<file path="src/rtl/mio_bus_pkg.sv">
// Shared definitions for the MIO bus: bridge FSM encoding, error data and
// the fixed peripheral addresses decoded downstream of the bridge.
package mio_bus_pkg;

    localparam logic [1:0] ST_IDLE   = 2'd0;
    localparam logic [1:0] ST_BUS    = 2'd1;
    localparam logic [1:0] ST_RDWAIT = 2'd2;
    localparam logic [1:0] ST_DONE   = 2'd3;

    localparam logic [31:0] WB_ERR_DATA = 32'h0000_0000;

    localparam logic [31:0] GPIO_LED = 32'hFFFF_FF00;
    localparam logic [31:0] COUNTER  = 32'hFFFF_FF04;
    localparam logic [31:0] GPIO_SEG = 32'hFFFF_FE00;

endpackage

</file>
<file path="src/rtl/wb_timeout_timer.sv">
// Saturating cycle counter that flags the last allowed strobe cycle of a
// Wishbone transfer; TIMEOUT of zero disables expiry.
module wb_timeout_timer #(
    parameter int unsigned TIMEOUT = 16
) (
    input  logic i_clk,
    input  logic i_rst,
    input  logic i_clear,
    input  logic i_enable,
    output logic o_expired
);

    localparam int unsigned TW = (TIMEOUT == 0) ? 1 : $clog2(TIMEOUT + 1);
    localparam logic [TW-1:0] LAST = (TIMEOUT == 0) ? '0 : TW'(TIMEOUT - 1);

    logic [TW-1:0] r_count;

    always_ff @(posedge i_clk) begin
        if (i_rst || i_clear) begin
            r_count <= '0;
        end else if (i_enable && (r_count != '1)) begin
            r_count <= r_count + 1'b1;
        end
    end

    assign o_expired = (TIMEOUT != 0) && (r_count == LAST);

endmodule

</file>
<file path="src/rtl/wb_master_bridge.sv">
// CPU-side Wishbone classic initiator: one bus cycle per CPU load/store,
// optional delayed read-data capture and strobe timeout with error return.
module wb_master_bridge
    import mio_bus_pkg::*;
#(
    parameter int unsigned TIMEOUT      = 16,
    parameter int unsigned ACK_DATA_LAT = 1
) (
    input  logic        clk,
    input  logic        rst,
    input  logic        cpu_req,
    input  logic        cpu_we,
    input  logic [31:0] cpu_addr,
    input  logic [31:0] cpu_wdata,
    output logic        cpu_ready,
    output logic        cpu_done,
    output logic        cpu_err,
    output logic [31:0] cpu_rdata,
    output logic [31:0] adr_o,
    output logic [31:0] dat_o,
    output logic        we_o,
    output logic        cyc_o,
    output logic        stb_o,
    input  logic [31:0] dat_i,
    input  logic        ack_i
);

    localparam int unsigned LW = (ACK_DATA_LAT <= 1) ? 1 : $clog2(ACK_DATA_LAT + 1);
    localparam logic [LW-1:0] LAT_LOAD = (ACK_DATA_LAT == 0) ? '0 : LW'(ACK_DATA_LAT - 1);

    logic [1:0]    r_state;
    logic          r_ready;
    logic          r_done;
    logic          r_err;
    logic [31:0]   r_rdata;
    logic [31:0]   r_adr;
    logic [31:0]   r_dat;
    logic          r_we;
    logic          r_cyc;
    logic [LW-1:0] r_lat;

    logic w_timer_clr;
    logic w_timer_en;
    logic w_expired;

    assign w_timer_clr = (r_state == ST_IDLE) && cpu_req;
    assign w_timer_en  = (r_state == ST_BUS) && !ack_i;

    wb_timeout_timer #(
        .TIMEOUT (TIMEOUT)
    ) u_timer (
        .i_clk     (clk),
        .i_rst     (rst),
        .i_clear   (w_timer_clr),
        .i_enable  (w_timer_en),
        .o_expired (w_expired)
    );

    always_ff @(posedge clk) begin
        if (rst) begin
            r_state <= ST_IDLE;
            r_ready <= 1'b1;
            r_done  <= 1'b0;
            r_err   <= 1'b0;
            r_rdata <= '0;
            r_adr   <= '0;
            r_dat   <= '0;
            r_we    <= 1'b0;
            r_cyc   <= 1'b0;
            r_lat   <= '0;
        end else begin
            case (r_state)
                ST_IDLE: begin
                    if (cpu_req) begin
                        r_adr   <= cpu_addr;
                        r_dat   <= cpu_wdata;
                        r_we    <= cpu_we;
                        r_cyc   <= 1'b1;
                        r_ready <= 1'b0;
                        r_state <= ST_BUS;
                    end
                end
                ST_BUS: begin
                    // An ack arriving in the expiry cycle takes priority over the timeout.
                    if (ack_i) begin
                        r_cyc <= 1'b0;
                        if (r_we) begin
                            r_done  <= 1'b1;
                            r_state <= ST_DONE;
                        end else if (ACK_DATA_LAT == 0) begin
                            r_rdata <= dat_i;
                            r_done  <= 1'b1;
                            r_state <= ST_DONE;
                        end else begin
                            r_lat   <= LAT_LOAD;
                            r_state <= ST_RDWAIT;
                        end
                    end else if (w_expired) begin
                        r_cyc   <= 1'b0;
                        r_err   <= 1'b1;
                        r_rdata <= WB_ERR_DATA;
                        r_done  <= 1'b1;
                        r_state <= ST_DONE;
                    end
                end
                ST_RDWAIT: begin
                    if (r_lat == '0) begin
                        r_rdata <= dat_i;
                        r_done  <= 1'b1;
                        r_state <= ST_DONE;
                    end else begin
                        r_lat <= r_lat - 1'b1;
                    end
                end
                ST_DONE: begin
                    r_done  <= 1'b0;
                    r_err   <= 1'b0;
                    r_ready <= 1'b1;
                    r_state <= ST_IDLE;
                end
                default: begin
                    r_state <= ST_IDLE;
                end
            endcase
        end
    end

    // cyc and stb share one register so they can never disagree.
    assign cpu_ready = r_ready;
    assign cpu_done  = r_done;
    assign cpu_err   = r_err;
    assign cpu_rdata = r_rdata;
    assign adr_o     = r_adr;
    assign dat_o     = r_dat;
    assign we_o      = r_we;
    assign cyc_o     = r_cyc;
    assign stb_o     = r_cyc;

endmodule

</file>
<file path="config.mk">
export PLATFORM = ihp-sg13g2
export DESIGN_NAME = wb_master_bridge
export DESIGN_NICKNAME = d
export VERILOG_FILES = /design/src/rtl/mio_bus_pkg.sv /design/src/rtl/wb_timeout_timer.sv /design/src/rtl/wb_master_bridge.sv
export SDC_FILE = /design/constraint.sdc
export NUM_CORES = 1
export LEC_CHECK = 0
export ABC_AREA = 1
export BUFFER_PORTS_ARGS = -buffer_cell sg13g2_buf_2
export CAP_MARGIN = 20
export CORE_ASPECT_RATIO = 1.5
export CORE_UTILIZATION = 30
export CTS_BUF_LIST = sg13g2_buf_8
export DETAILED_ROUTE_END_ITERATION = 6
export GPL_TIMING_DRIVEN = 0
export PLACE_DENSITY = 0.57
export SLEW_MARGIN = 30
export SYNTH_ARGS = -nofsm -noshare
export SYNTH_HDL_FRONTEND = slang
export SYNTH_SLANG_ARGS = --single-unit
</file>
<file path="constraint.sdc">
create_clock -name clk -period 1.55 [get_ports clk]
set_input_delay 0.31 -clock clk [delete_from_list [all_inputs] [get_ports clk]]
set_output_delay 0.31 -clock clk [all_outputs]
set_load 0.05 [all_outputs]
</file>
Word level (Yosys, flattened, before mapping)
Index checks and enable logic that the tools add are counted.
{"block": "totals", "input_bits": 101, "word_cells": 72, "ff_bits": 109, "output_inout_bits": 102}
{"block": "op_classes", "n_addsub": 2, "muxes": 27, "eq_ne": 13, "reduce_logical": 19}
{"operator": "32-bit two-way mux", "n": 3}
{"operator": "32-bit case mux with 2 select lines", "n": 1}
{"operator": "1-bit two-way mux", "n": 13}
{"operator": "3-bit AND reduction", "n": 4}
{"operator": "2-bit inequality test (second input constant)", "n": 5}
{"operator": "2-bit two-way mux", "n": 4}
{"operator": "1-bit case mux with 2 select lines", "n": 4}
{"operator": "2-bit case mux with 4 select lines", "n": 1}
{"operator": "4-bit AND reduction", "n": 2}
{"operator": "2-bit nonzero test", "n": 4}
{"operator": "5-bit by 1-bit adder with 5-bit output (second input constant)", "n": 1}
{"operator": "5-bit by 4-bit == test with 1-bit output (second input constant)", "n": 1}
{"operator": "5-bit inequality test (second input constant)", "n": 1}
{"operator": "2-bit == test (second input constant)", "n": 2}
{"operator": "2-bit AND reduction", "n": 2}
{"operator": "1-bit logical AND", "n": 3}
{"operator": "3-bit by 2-bit inequality test with 1-bit output (second input constant)", "n": 1}
{"operator": "3-bit inequality test (second input constant)", "n": 1}
{"operator": "1-bit case mux with 3 select lines", "n": 1}
{"operator": "3-bit nonzero test", "n": 1}
{"operator": "2-bit by 1-bit == test with 1-bit output (second input constant)", "n": 1}
{"operator": "2-bit logical NOT", "n": 1}
{"operator": "2-bit by 1-bit inequality test with 1-bit output (second input constant)", "n": 1}
{"operator": "1-bit logical NOT", "n": 1}
{"operator": "2 further kinds", "n": 2}

Depth between registers and ports, before layout
Gate-level depths: netlist of run 1.
{"block": "logic_depth", "depth_word": 4, "depth_mapped": 7, "mapped_depth_nobuf": 7}

Cells and area by module
From an unflattened synthesis of run 1, not the netlist that was laid out.
{"block": "unflattened", "hier_cells": 495, "area_unflattened_um2": 8531.3}
{"mod": "wb_master_bridge", "area_each_um2": 8048.7, "n_inst": 1, "seq_area_each_um2": 5045.8, "cells_each": 464}
{"mod": "wb_timeout_timer", "area_each_um2": 482.6, "n_inst": 1, "seq_area_each_um2": 244.9, "cells_each": 31}

Worst setup path after synthesis of run 1
Ideal clock, no wire load.
{"block": "synth_path", "path_type": "in2reg", "from": "input port ack_i", "to": "register r_rdata[21], in the netlist cpu_rdata[21]", "setup_time_ps": 126, "stages": 6, "arrival_time_ps": 803, "t_required_ps": 1424, "slack_ps": 621, "n_path_buf": 2, "cell_sequence": "nor3_2 -> nand3_1 -> buf_2 -> buf_4 -> nand3_1 -> a21oi_1"}
{"block": "synth_via", "elab_chain_len": 2}
{"item": "from (decl)", "line_no": "wb_master_bridge.sv:25", "rtl": "input logic ack_i"}
{"item": "2-bit inequality test (no line)"}
{"item": "4-bit AND reduction (no line)"}
{"item": "to (signal assigned)", "line_no": "wb_master_bridge.sv:91", "rtl": "r_rdata <= dat_i;"}
{"item": "to (signal assigned)", "line_no": "wb_master_bridge.sv:108", "rtl": "r_rdata <= dat_i;"}
{"item": "to (decl)", "line_no": "wb_master_bridge.sv:35", "rtl": "logic [31:0] r_rdata;"}
No other way between the ends.
A chain may end at the register's enable or synchronous reset.

Worst setup path after layout of run 1
{"block": "layout_path", "from": "register r_state[0]", "to": "register r_adr[0], in the netlist adr_o[0]"}
{"block": "layout_via", "elab_chain_len": 2}
{"item": "from (decl)", "line_no": "wb_master_bridge.sv:31", "rtl": "logic [1:0] r_state;"}
{"item": "from (signal assigned)", "line_no": "wb_master_bridge.sv:61", "rtl": "r_state <= ST_IDLE;"}
{"item": "from (signal assigned)", "line_no": "wb_master_bridge.sv:80", "rtl": "r_state <= ST_BUS;"}
{"item": "from (signal assigned)", "line_no": "wb_master_bridge.sv:89", "rtl": "r_state <= ST_DONE;"}
{"item": "2-bit logical NOT", "line_no": "wb_master_bridge.sv:72", "rtl": "case (r_state)"}
{"item": "2-bit AND reduction (no line)"}
{"item": "to (signal assigned)", "line_no": "wb_master_bridge.sv:75", "rtl": "r_adr <= cpu_addr;"}
{"item": "to (decl)", "line_no": "wb_master_bridge.sv:36", "rtl": "logic [31:0] r_adr;"}
No other way between the ends.

==> results of run 1 <==
[metrics by stage]
stage	TNS [ps]	instances	total power [mW]	setup WS [ps]	hold WS [ps]
2_1_floorplan	0	600	4.93	621	270
3_3_place_gp	0	802	5.32	368	278
3_5_place_dp	-2400	836	5.36	-91.7	281
4_1_cts	0	857	6.87	82.1	219
5_1_grt	0	857	7.06	9.16	208
6_report	0	857	6.80	142	239
[Yosys cell counts]
master	count	share of area, %
nand3_1	34	3.6
buf_4	4	0.68
inv_2	2	0.17
tiehi	1	0.085
o21ai_1	67	7.1
a221oi_1	1	0.17
a21o_1	1	0.15
and3_1	1	0.15
nand2_1	43	3.6
dfrbpq_1	108	62
nor3_1	3	0.32
buf_2	9	0.95
nor2_2	4	0.51
a21oi_1	103	11
nor3_2	2	0.38
buf_8	10	2.7
nor2_1	6	0.51
nand3b_1	1	0.15
buf_1	13	1.1
nand2b_1	1	0.11
inv_1	78	4.9
and2_1	1	0.11
[registers in the layout (all words and copies together) (netlist names)]
name             cells
cpu_ready            1
dat_o               32
cpu_rdata           32
cpu_done             1
cyc_o                1
cpu_err              1
we_o                 1
u_timer.r_count      5
adr_o               32
r_state              2
[cell type report]
type	count	area, sq um
clock buffer	17	401
sequential	108	5290
fill	1812	16200
multi-input combinational	268	2380
buffer	36	470
inverter	80	439
clock inverter	4	21.8
timing repair buffer	236	2080
tie	108	784
[where the power goes]
group | internal (mW) | switching, mW
clock | 0.808 | 0.675
sequential | 4.08 | 0.0865
combinational | 0.374 | 0.777
total | 5.26 | 1.54
[metal layers]
metal   up-vias  share of wire (%)  GRT usage [%]
Metal1     2323                  -              -
Metal2     1831                 51           16.3
Metal3       29                 49           11.6
Metal4        2               0.54              0
Metal5        -              0.067              0
[worst max-delay path, delay by kind of cell, from the launching register on]
family                 cells  cell delay (ps)
buffers and inverters      5              670
flip-flops                 1              240
AND/OR/NAND/NOR            2              200
AO/OA/AOI/OAI              2              170
[final timing paths]
path          endpoint  slack (ps)  cells after the start
min          dat_o[19]         240                      3
max           adr_o[0]         140                      9
min reg2reg   adr_o[2]         290                      2
max reg2reg   adr_o[0]         140                      9
[cells by family after synthesis]
group | Yosys count | synth area share [%]
other | 1 | 0.0845
DFF | 108 | 61.6
buffers and inverters | 116 | 10.6
AOI/OAI and AO/OA | 172 | 18.3
and+or+nand+nor | 96 | 9.44
==> summary.md, run 1 <==
| Metric | Value |
|---|---|
| Share of layout cells above drive strength 1 | `between 20 and 30%` |
| Ports | `about 200` |
| GRT Total Usage | `6.85%` |
| Final Util | `42.2%` |
| Area Overhead vs Synth | `38.2%` |
| Placed cell area | `11,400 sq um` |
| CTS buffer count | `17` |
| Outcome | `finished with violations` |
| Quantity of gates resized following cts | `1` |
| Largest stage delay, worst path | `240 ps` |
| CP Capture Type | `flip-flop` |
| Metal2 wire length | `around 11 mm` |
| Slew headroom | `91.5%` |
| Synth Cell Area | `8590 sq um` |
| Min Tclk post-route | `1410 ps` |
| CP arrival | `approximately 1500 ps` |
| R2R Path Start | `r_state[0]` |
| Hold path startpoint | `cpu_wdata[19]` |
| Post-synthesis sequential area ratio | `61.6%` |
| Remaining DRCs | `0` |
| Starting Density | `30.5%` |
| Critical path required time | `1650 ps` |
| Startpoint types | `flip-flop` |
| Vias per cell | `4.88` |
| Yosys reg bits | `108` |
| HPWL after DPL | `17.5 mm` |
| Metal3 routed WL | `10.2 mm` |
| DRT Pass-1 Iters | `4` |
| Pwr Density | `roughly 570 nW/um^2` |
| Total global routing overflow | `0` |
| Clk buf depth | `2` |
| Root Driver | `buf_8` |
| Pins over their fanout limit | `1` |
| HP Class | `input pin to flip-flop` |
| Worst-path clk slew | `around 30 ps` |
| Later-pin clock latency in the skew report | `230 ps` |
| Largest net degree at the start of global routing | `17` |
| Wire per inst | `24.5 microns` |
| Worst-margin pin slew | `roughly 210 ps` |
| Mapped Cells | `493` |
| Avg Cell Area, Syn | `17.4 sq um` |
| Violated checks | `max-fanout violations` |
| Final hold viol count | `0` |
| CTS tree | `done` |
| Post-CTS Setup Bufs | `0` |
| Max cap viols | `0` |
| Vias in the first global route | `4,582` |
| Pleak | `1060 nW` |
| Layout Nets | `956` |
| Final period util | `90.8%` |
| Total core area | `~28,000 sq um` |
| Crit-path max FO | `8` |
| Chip width | `173 microns` |
| Clock Sink Count | `between 100 and 150` |
| Row count | `54` |
| First-iteration detailed-routing DRC count | `roughly 120` |
| Post-Layout Inst Area | `11,900 sq um` |
| Wire length of the first global-routing pass | `32.0 mm` |
| Warnings from Yosys | `1` |
| Max stage delay cell, worst path | `dfrbpq_1` |
| Chip Height | `242 microns` |
| Setup Skew | `3.69 ps` |
| Die area | `roughly 42,000 sq um` |
| Peak supply drop | `4.75 mV` |
| Routed WL | `21.0 mm` |
| ANT cells | `0` |
| Most frequent cells in the layout | `213 x buf_2, 108 x dfrbpq_1, 108 x tiehi` |
| Remaining antenna violation count | `0` |
| Setup crit start | `r_state[0]` |
| CP Cell Sequence | `nor2_2, inv_1, nor2_2, buf_8, buf_2, buf_8, buf_1, o21ai_1, a21oi_1` |
| GP Congestion | `about 0.58` |
| F_max | `roughly 0.7 GHz` |
| Tapcells | `0` |
| H-tree Lvls | `4` |
| Via count | `around 4,200` |
| Hold_buf cts | `0` |
| Antenna violations before repair | `0` |
| RSZ-0062 raised after global routing | `false` |
| Yosys cell types | `22` |
| Endpoints failing setup | `0` |
| Metal4 routed WL | `114 microns` |
| Commonest non-fill, non-tap cell in the layout | `buf_2` |
| Crit path kind | `flip-flop to flip-flop` |
| Final Slew Violations | `0` |
| IO Port Bufs | `202` |
Note: power is estimated with default switching activity, not from simulation.
==> run 2: changes to the inputs <==
PLACE_DENSITY = default   (was 0.57)
PLACE_DENSITY_LB_ADDON = 0.05   (was default)
SLEW_MARGIN = 20   (was 30)
==> run 2 against run 1 <==
The flow still finishes with violations (max-fanout violations). Sequential share of layout area is essentially flat. Critical path type unchanged. Largest power group unchanged. Register-to-register slack is essentially flat. Sequential power is essentially flat. Clock power is essentially flat. Highest routed layer is now Metal4. Clock skew is essentially flat. Power grew 0.18%. Worst setup slack gained 15 ps. Final cell count is the same. Maximum frequency grew 1.1%. Utilization is essentially flat. Global-route usage grew 0.22 points.
==> summary.md, run 2 (synthesis results as in run 1) <==
| Metric | Value |
|---|---|
| Slew headroom | `91.4% (about the same)` |
| Number of fill cells | `1,796 (-0.88%)` |
| Worst-path clk slew | `30 ps (about the same)` |
| Chip width | `173 microns (unchanged)` |
| R2R Path Start | `r_state[0]` |
| Setup TNS Final | `0 ps (unchanged)` |
| Starting Density | `30.5% (unchanged)` |
| HPWL after DPL | `17.9 mm (+2.7%)` |
| Commonest non-fill, non-tap cell in the layout | `buf_2` |
| Worst-margin pin slew | `215 ps (+2.05 ps)` |
| Post-Place Worst Slack | `-106 ps (-13.9 ps)` |
| Metal2 Usage GRT | `18.0% (+1.7 points)` |
| Later-pin clock latency in the skew report | `230 ps (about the same)` |
| F_max | `0.718 GHz (+1.1%)` |
| Share of layout cells above drive strength 1 | `29.5% (+0.12 points)` |
| Ports | `203 (unchanged)` |
| Sequential standard cell area | `5290 sq um (unchanged)` |
| Setup crit start | `r_state[0]` |
| Area Overhead vs Synth | `38.2% (about the same)` |
| Crit path kind | `flip-flop to flip-flop` |
| GRT Total Usage | `7.07% (+0.22 points)` |
| Final Slew Violations | `0 (unchanged)` |
| First-iteration detailed-routing DRC count | `173 (+45%)` |
| Tapcells | `0 (unchanged)` |
| Final hold viol count | `0 (unchanged)` |
| Setup Skew | `3.52 ps (-0.165 ps)` |
| Crit-path max FO | `8 (unchanged)` |
| Final Util | `42.2% (about the same)` |
| DRT Pass-1 Iters | `4 (unchanged)` |
| Busiest grt layer | `Metal2` |
| Startpoint types | `flip-flop` |
| Routed WL | `21.7 mm (+3.3%)` |
| Largest net degree at the start of global routing | `17 (unchanged)` |
| Metal3 routed WL | `9.59 mm (-6.0%)` |
| Remaining antenna violation count | `0 (unchanged)` |
| Max cap viols | `0 (unchanged)` |
| H-tree Lvls | `4 (unchanged)` |
| Peak supply drop | `7.21 mV (+52%)` |
| Multi-input logic area | `2380 sq um (unchanged)` |
| Clock Sink Count | `108 (unchanged)` |
| CP Capture Type | `flip-flop` |
| RSZ-0062 raised after global routing | `false` |
| Violated checks | `max-fanout violations` |
| Outcome | `finished with violations` |
| CP arrival | `1500 ps (about the same)` |
| Hold path startpoint | `cpu_wdata[10]` |
| Metal4 GRT Util | `0% (unchanged)` |
| Final hold slack | `239 ps (+0.175 ps)` |
| Critical path required time | `1650 ps (about the same)` |
| CTS tree | `done` |
| HP Class | `input pin to flip-flop` |
| Root Driver | `buf_8` |
| Total core area | `28,100 sq um (unchanged)` |
| CP Cell Sequence | `nor2_2, inv_1, nor2_2, buf_8, buf_2, buf_8, buf_1, o21ai_1, a21oi_1` |
| Endpoints failing setup | `0 (unchanged)` |
| Largest stage delay, worst path | `240 ps (about the same)` |
| Final period util | `89.9% (-0.95 points)` |
| Wire per inst | `25.3 microns (+3.3%)` |
| Vias per cell | `4.86 (-0.41%)` |
| Antenna violations before repair | `0 (unchanged)` |
| CTS buffer count | `17 (unchanged)` |
| Metal4 routed WL | `196 microns (+72%)` |
| Min Tclk post-route | `1390 ps (-14.7 ps)` |
| Post-CTS Setup Bufs | `0 (unchanged)` |
| Total global routing overflow | `0 (unchanged)` |
| Row count | `54 (unchanged)` |
| Most frequent cells in the layout | `214 x buf_2, 108 x dfrbpq_1, 108 x tiehi` |
| Pwr Density | `574 nW/um^2 (+0.16%)` |
| Remaining DRCs | `0 (unchanged)` |
| CP bufs+invs | `5 (unchanged)` |
| Metal3 Use GR | `11.1% (-0.50 points)` |
| Metal2 wire length | `11.9 mm (+12%)` |
| Clk buf depth | `2 (unchanged)` |
| Layout Nets | `956 (unchanged)` |
| Pleak | `1070 nW (+0.46%)` |
| ANT cells | `0 (unchanged)` |
| Via count | `4,168 (-0.41%)` |
| Wire length of the first global-routing pass | `32.6 mm (+1.9%)` |
| Pins over their fanout limit | `1 (unchanged)` |
| Vias in the first global route | `4,570 (-0.26%)` |
| IO Port Bufs | `202 (unchanged)` |
| Final WS setup | `157 ps (+14.7 ps)` |
| Max stage delay cell, worst path | `dfrbpq_1` |
| Die area | `41,900 sq um (unchanged)` |
| GP Congestion | `0.566 (-1.7%)` |
| Chip Height | `242 microns (unchanged)` |
| CP top delay family | `buffers and inverters` |
==> run 2: power breakdown <==
| group | switching (mW) | internal, mW |
|---|---|---|
| clock | 0.684 | 0.808 |
| combinational | 0.779 | 0.375 |
| sequential | 0.0870 | 4.08 |
==> run 2: worst min-delay path: stages <==
cell and delay (ps):
buf_2 60, inv_1 30, a21oi_1 40
==> run 2: stage by stage <==
| stage | area, sq um | std cells | power (mW) |
|---|---|---|---|
| finish | 11900 | 857 | 6.81 |
| global route | 11900 | 857 | 7.09 |
| CTS | 11900 | 857 | 6.89 |
| detailed placement | 11400 | 836 | 5.37 |
| global placement | 11200 | 802 | 5.32 |
| floorplan | 9360 | 600 | 4.93 |
==> run 2: final cells by class <==
cell class | count | share of cell area, %
timing repair buffer | 236 | 17.6
buffer | 36 | 3.96
clock inverter | 4 | 0.183
inverter | 80 | 3.70
sequential | 108 | 44.6
tie | 108 | 6.60
clock buffer | 17 | 3.38
multi-input combinational | 268 | 20.1
==> run 2: worst paths after layout <==
kind | endpoint | slack (ps) | depth (start not counted)
worst max-delay path | dat_o[5] | 160 | 9
worst min-delay path | dat_o[10] | 240 | 3
worst max register to register | dat_o[5] | 160 | 9
worst min register to register | adr_o[2] | 290 | 2
==> run 2: layer usage <==
| metal | part of all wire, % | vias up |
|---|---|---|
| Metal4 | 0.90 | 0 |
| Metal5 | 0 | - |
| Metal1 | - | 2318 |
| Metal3 | 44 | 26 |
| Metal2 | 55 | 1824 |
==> run 2: what timing repair did <==
action | 4_1_cts | 5_1_grt
hold buffers | 0 | 0
endpoints found under the hold margin | 0 | 0
resized for setup | 1 | 2
setup endpoints to repair | 37 | 3
==> run 3: changes to the inputs <==
ABC_AREA = default   (was 1)
==> run 3 against run 2 <==
The flow still finishes with violations (max-fanout violations). Utilization grew 0.46 points. Clock skew increased by 1.1 ps. Maximum frequency increased by 2.8%. Area after synthesis decreased by 2.5%. Critical path depth did not move. Combinational power down 21%. Sequential share of layout area is 0.99 points higher. Non-clock buffer count decreased by 11. Highest routed layer unchanged. First-iteration DRC count decreased by 12%. Sequential cell count unchanged. Critical endpoint is now dat_o[21]. Power decreased by 5.1%.
==> summary.md, run 3 <==
| Metric | Value |
|---|---|
| Hold_buf cts | `0 (unchanged)` |
| WP depth | `9 (unchanged)` |
| Row count | `53 (-1.9%)` |
| Routed WL | `20.3 mm (-6.5%)` |
| Pwr Density | `557 nW/um^2 (-3.0%)` |
| Yosys top cell area share | `63.2% (+1.5 points)` |
| ANT cells | `0 (unchanged)` |
| CTS buffer count | `17 (unchanged)` |
| Pleak | `1020 nW (-4.3%)` |
| R2R depth | `9 (unchanged)` |
| Remaining antenna violation count | `0 (unchanged)` |
| First-iteration detailed-routing DRC count | `152 (-12%)` |
| Peak supply drop | `10.3 mV (+42%)` |
| Clk buf depth | `2 (unchanged)` |
| CP Cell Sequence | `nor2b_2, and2_1, buf_2, buf_8, buf_2, buf_4, buf_1, nand2_1, a21oi_1` |
| Max stage delay cell, worst path | `dfrbpq_1` |
| GRT Total Usage | `6.60% (-0.47 points)` |
| Internal power | `5.12 mW (-2.8%)` |
| CP top delay family | `buffers and inverters` |
| Worst-path clk slew | `40 ps (about the same)` |
| Warnings from Yosys | `1 (unchanged)` |
| GP Congestion | `0.583 (+3.1%)` |
| Root Driver | `buf_8` |
| Clock Sink Count | `108 (unchanged)` |
| Share of layout cells above drive strength 1 | `30.1% (+0.56 points)` |
| Final WS setup | `194 ps (+37.7 ps)` |
| Outcome | `finished with violations` |
| Avg Cell Area, Syn | `18.5 sq um (+6.2%)` |
| Final Slew Violations | `0 (unchanged)` |
| Critical path required time | `1650 ps (about the same)` |
| Final period util | `87.5% (-2.4 points)` |
| Switching power | `1.35 mW (-13%)` |
| RSZ-0062 raised after global routing | `false` |
| Top cells by count, synth | `135 x nand2_1, 108 x dfrbpq_1, 75 x a21oi_1` |
| Max cap viols | `0 (unchanged)` |
| Vias per cell | `4.78 (-1.8%)` |
| Largest net degree at the start of global routing | `17 (unchanged)` |
| Later-pin clock latency in the skew report | `230 ps (about the same)` |
| Top cell type by total area after synthesis | `dfrbpq_1` |
| Starting Density | `30.8% (+0.24 points)` |
| F_max | `0.738 GHz (+2.8%)` |
| Total core area | `27,200 sq um (-3.2%)` |
| Total global routing overflow | `0 (unchanged)` |
| Number of fill cells | `1,754 (-2.3%)` |
| CP Capture Type | `flip-flop` |
| Ports | `203 (unchanged)` |
| Post-Place Worst Slack | `-94.0 ps (+11.6 ps)` |
| Vias in the first global route | `4,172 (-8.7%)` |
| Yosys reg bits | `108 (unchanged)` |
| Remaining DRCs | `0 (unchanged)` |
| Final hold slack | `246 ps (+6.53 ps)` |
| Metal4 routed WL | `169 microns (-14%)` |
| Post-synth top flop | `dfrbpq_1` |
| HPWL after DPL | `16.6 mm (-7.3%)` |
| Count leader, synth | `nand2_1` |
| Antenna violations before repair | `0 (unchanged)` |
| Final Non-Filler Cells | `811 (-5.4%)` |
| H-tree Lvls | `4 (unchanged)` |
| Metal2 wire length | `10.9 mm (-8.1%)` |
| Pins over their fanout limit | `1 (unchanged)` |
| Commonest non-fill, non-tap cell in the layout | `buf_2` |
| Mapped Cells | `453 (-8.1%)` |
| Die area | `41,100 sq um (-2.0%)` |
| Wire per inst | `25.0 microns (-1.2%)` |
| Tapcells | `0 (unchanged)` |
| Chip Height | `240 microns (-1.1%)` |
| Cell repeated most along the worst path | `buf_2` |
| DRT Pass-1 Iters | `4 (unchanged)` |
| IO Port Bufs | `202 (unchanged)` |
| Setup Skew | `4.66 ps (+1.13 ps)` |
| Largest stage delay, worst path | `240 ps (about the same)` |
| Startpoint types | `flip-flop` |
| Final hold viol count | `0 (unchanged)` |
| Violated checks | `max-fanout violations` |
| Yosys cell types | `25 (+14%)` |
| Min Tclk post-route | `1360 ps (-37.7 ps)` |
| Layout Nets | `910 (-4.8%)` |
| CP arrival | `1460 ps (-40 ps)` |
| Synth area leaders | `dfrbpq_1 63%, nand2_1 12%, a21oi_1 8.1%, a21o_1 4.9%, and2_1 3.9%` |
| Area Overhead vs Synth | `38.6%` |
| Sequential power share | `62.8% (+1.6 points)` |
| Endpoints failing setup | `0 (unchanged)` |
| Crit path kind | `flip-flop to flip-flop` |
| Switching part of the total | `20.9% (-1.9 points)` |
| Worst R2R Setup Slack | `190 ps (+40 ps)` |
| CTS tree | `done` |
| Synth Cell Area | `8380 sq um (-2.5%)` |
| Crit-path max FO | `8 (unchanged)` |
| Setup crit start | `r_state[1]` |
| R2R Path Start | `r_state[1]` |
| HP Class | `input pin to flip-flop` |
| Worst-margin pin slew | `238 ps (+23.4 ps)` |
| Post-synthesis sequential area ratio | `63.2% (+1.5 points)` |
| Metal3 routed WL | `9.16 mm (-4.5%)` |
| Chip width | `171 microns (-0.98%)` |
| Most frequent cells in the layout | `213 x buf_2, 135 x nand2_1, 108 x dfrbpq_1, 108 x tiehi, 75 x a21oi_1` |
| Crit path capture | `dat_o[21]` |
| CP bufs+invs | `5 (unchanged)` |
| Placed cell count | `790 (-5.5%)` |
| Slew headroom | `90.5% (-0.93 points)` |
| Via count | `3,873 (-7.1%)` |
| Worst reg2reg endpoint | `dat_o[21]` |
| Clock power frac | `23.2% (+1.3 points)` |
| Comb pwr share | `14.0% (-2.9 points)` |
| Wire length of the first global-routing pass | `29.8 mm (-8.6%)` |
[run 3: how the worst min path moves through the flow]
| stage | start | endpoint | depth (start not counted) |
|---|---|---|---|
| finish | cpu_addr[2] | adr_o[2] | 3 |
| global route | cpu_addr[2] | adr_o[2] | 3 |
| detailed placement | cpu_err | cpu_err | 2 |
| CTS | cpu_addr[2] | adr_o[2] | 3 |
| floorplan | u_timer.r_count[2] | u_timer.r_count[2] | 2 |
| global placement | cpu_done | cpu_done | 2 |
[run 3: repair_timing]
item,CTS,global route
resized for setup,0,1
setup buffers,0,0
setup endpoints to repair,0,16
[run 3: area by class of cell]
| cell class | instances | area, sq um | area share [%] |
|---|---|---|---|
| plain buffers | 31 | 347 | 2.98 |
| flip-flops and latches | 108 | 5290 | 45.6 |
| repair buffers | 230 | 2040 | 17.5 |
| clock buffers | 17 | 401 | 3.45 |
| tie cells | 108 | 784 | 6.75 |
| multi-input cells | 309 | 2710 | 23.3 |
| clock inverters | 4 | 21.8 | 0.187 |
| inverters | 4 | 23.6 | 0.203 |
[run 3: metal layers]
layer   global-route usage (%)  vias to the layer above  part of all wire [%]
Metal1                       -                     2187                     -
Metal2                    16.1                     1656                    54
Metal3                    10.7                       30                    45
Metal4                  0.0858                        0                  0.83
Metal5                       0                        -                     0
[run 3: worst register-to-register path, stage delays in order, from the launching register on]
cell	delay [ps]
dfrbpq_1	240
nor2b_2	110
and2_1	110
buf_2	110
buf_8	90
buf_2	120
buf_4	120
buf_1	170
nand2_1	90
a21oi_1	70
[run 3: power groups by stage]
stage / logic (mW) / registers (mW) / clock network, mW
floorplan: 0.290 / 4.37 / 0
global placement: 0.881 / 4.10 / 0
detailed placement: 0.917 / 4.10 / 0
CTS: 0.918 / 4.06 / 1.58
global route: 0.984 / 4.07 / 1.68
finish: 0.907 / 4.06 / 1.50
[run 3: cell families (layout without fill, tap and decap cells)]
| logic type | after synthesis | in the layout | share of synthesized area, % |
|---|---|---|---|
| AO/OA/AOI/OAI | 115 | 115 | 13.9 |
| buffers and inverters | 35 | 286 | 4.42 |
| flip-flops | 108 | 108 | 63.2 |
| other | 1 | 108 | 0.0866 |
| AND/OR/NAND/NOR | 194 | 194 | 18.4 |
[run 3: metrics by stage]
step / TNS (ps) / cell area (sq um) / util [%] / power [mW]
after CTS: 0 / 11600 / 42.7 / 6.56
after global placement: 0 / 11000 / 40.4 / 4.98
final: 0 / 11600 / 42.7 / 6.47
after detailed placement: -1090 / 11200 / 41.1 / 5.02
after global routing: 0 / 11600 / 42.7 / 6.73
after floorplan: 0 / 9150 / - / 4.66
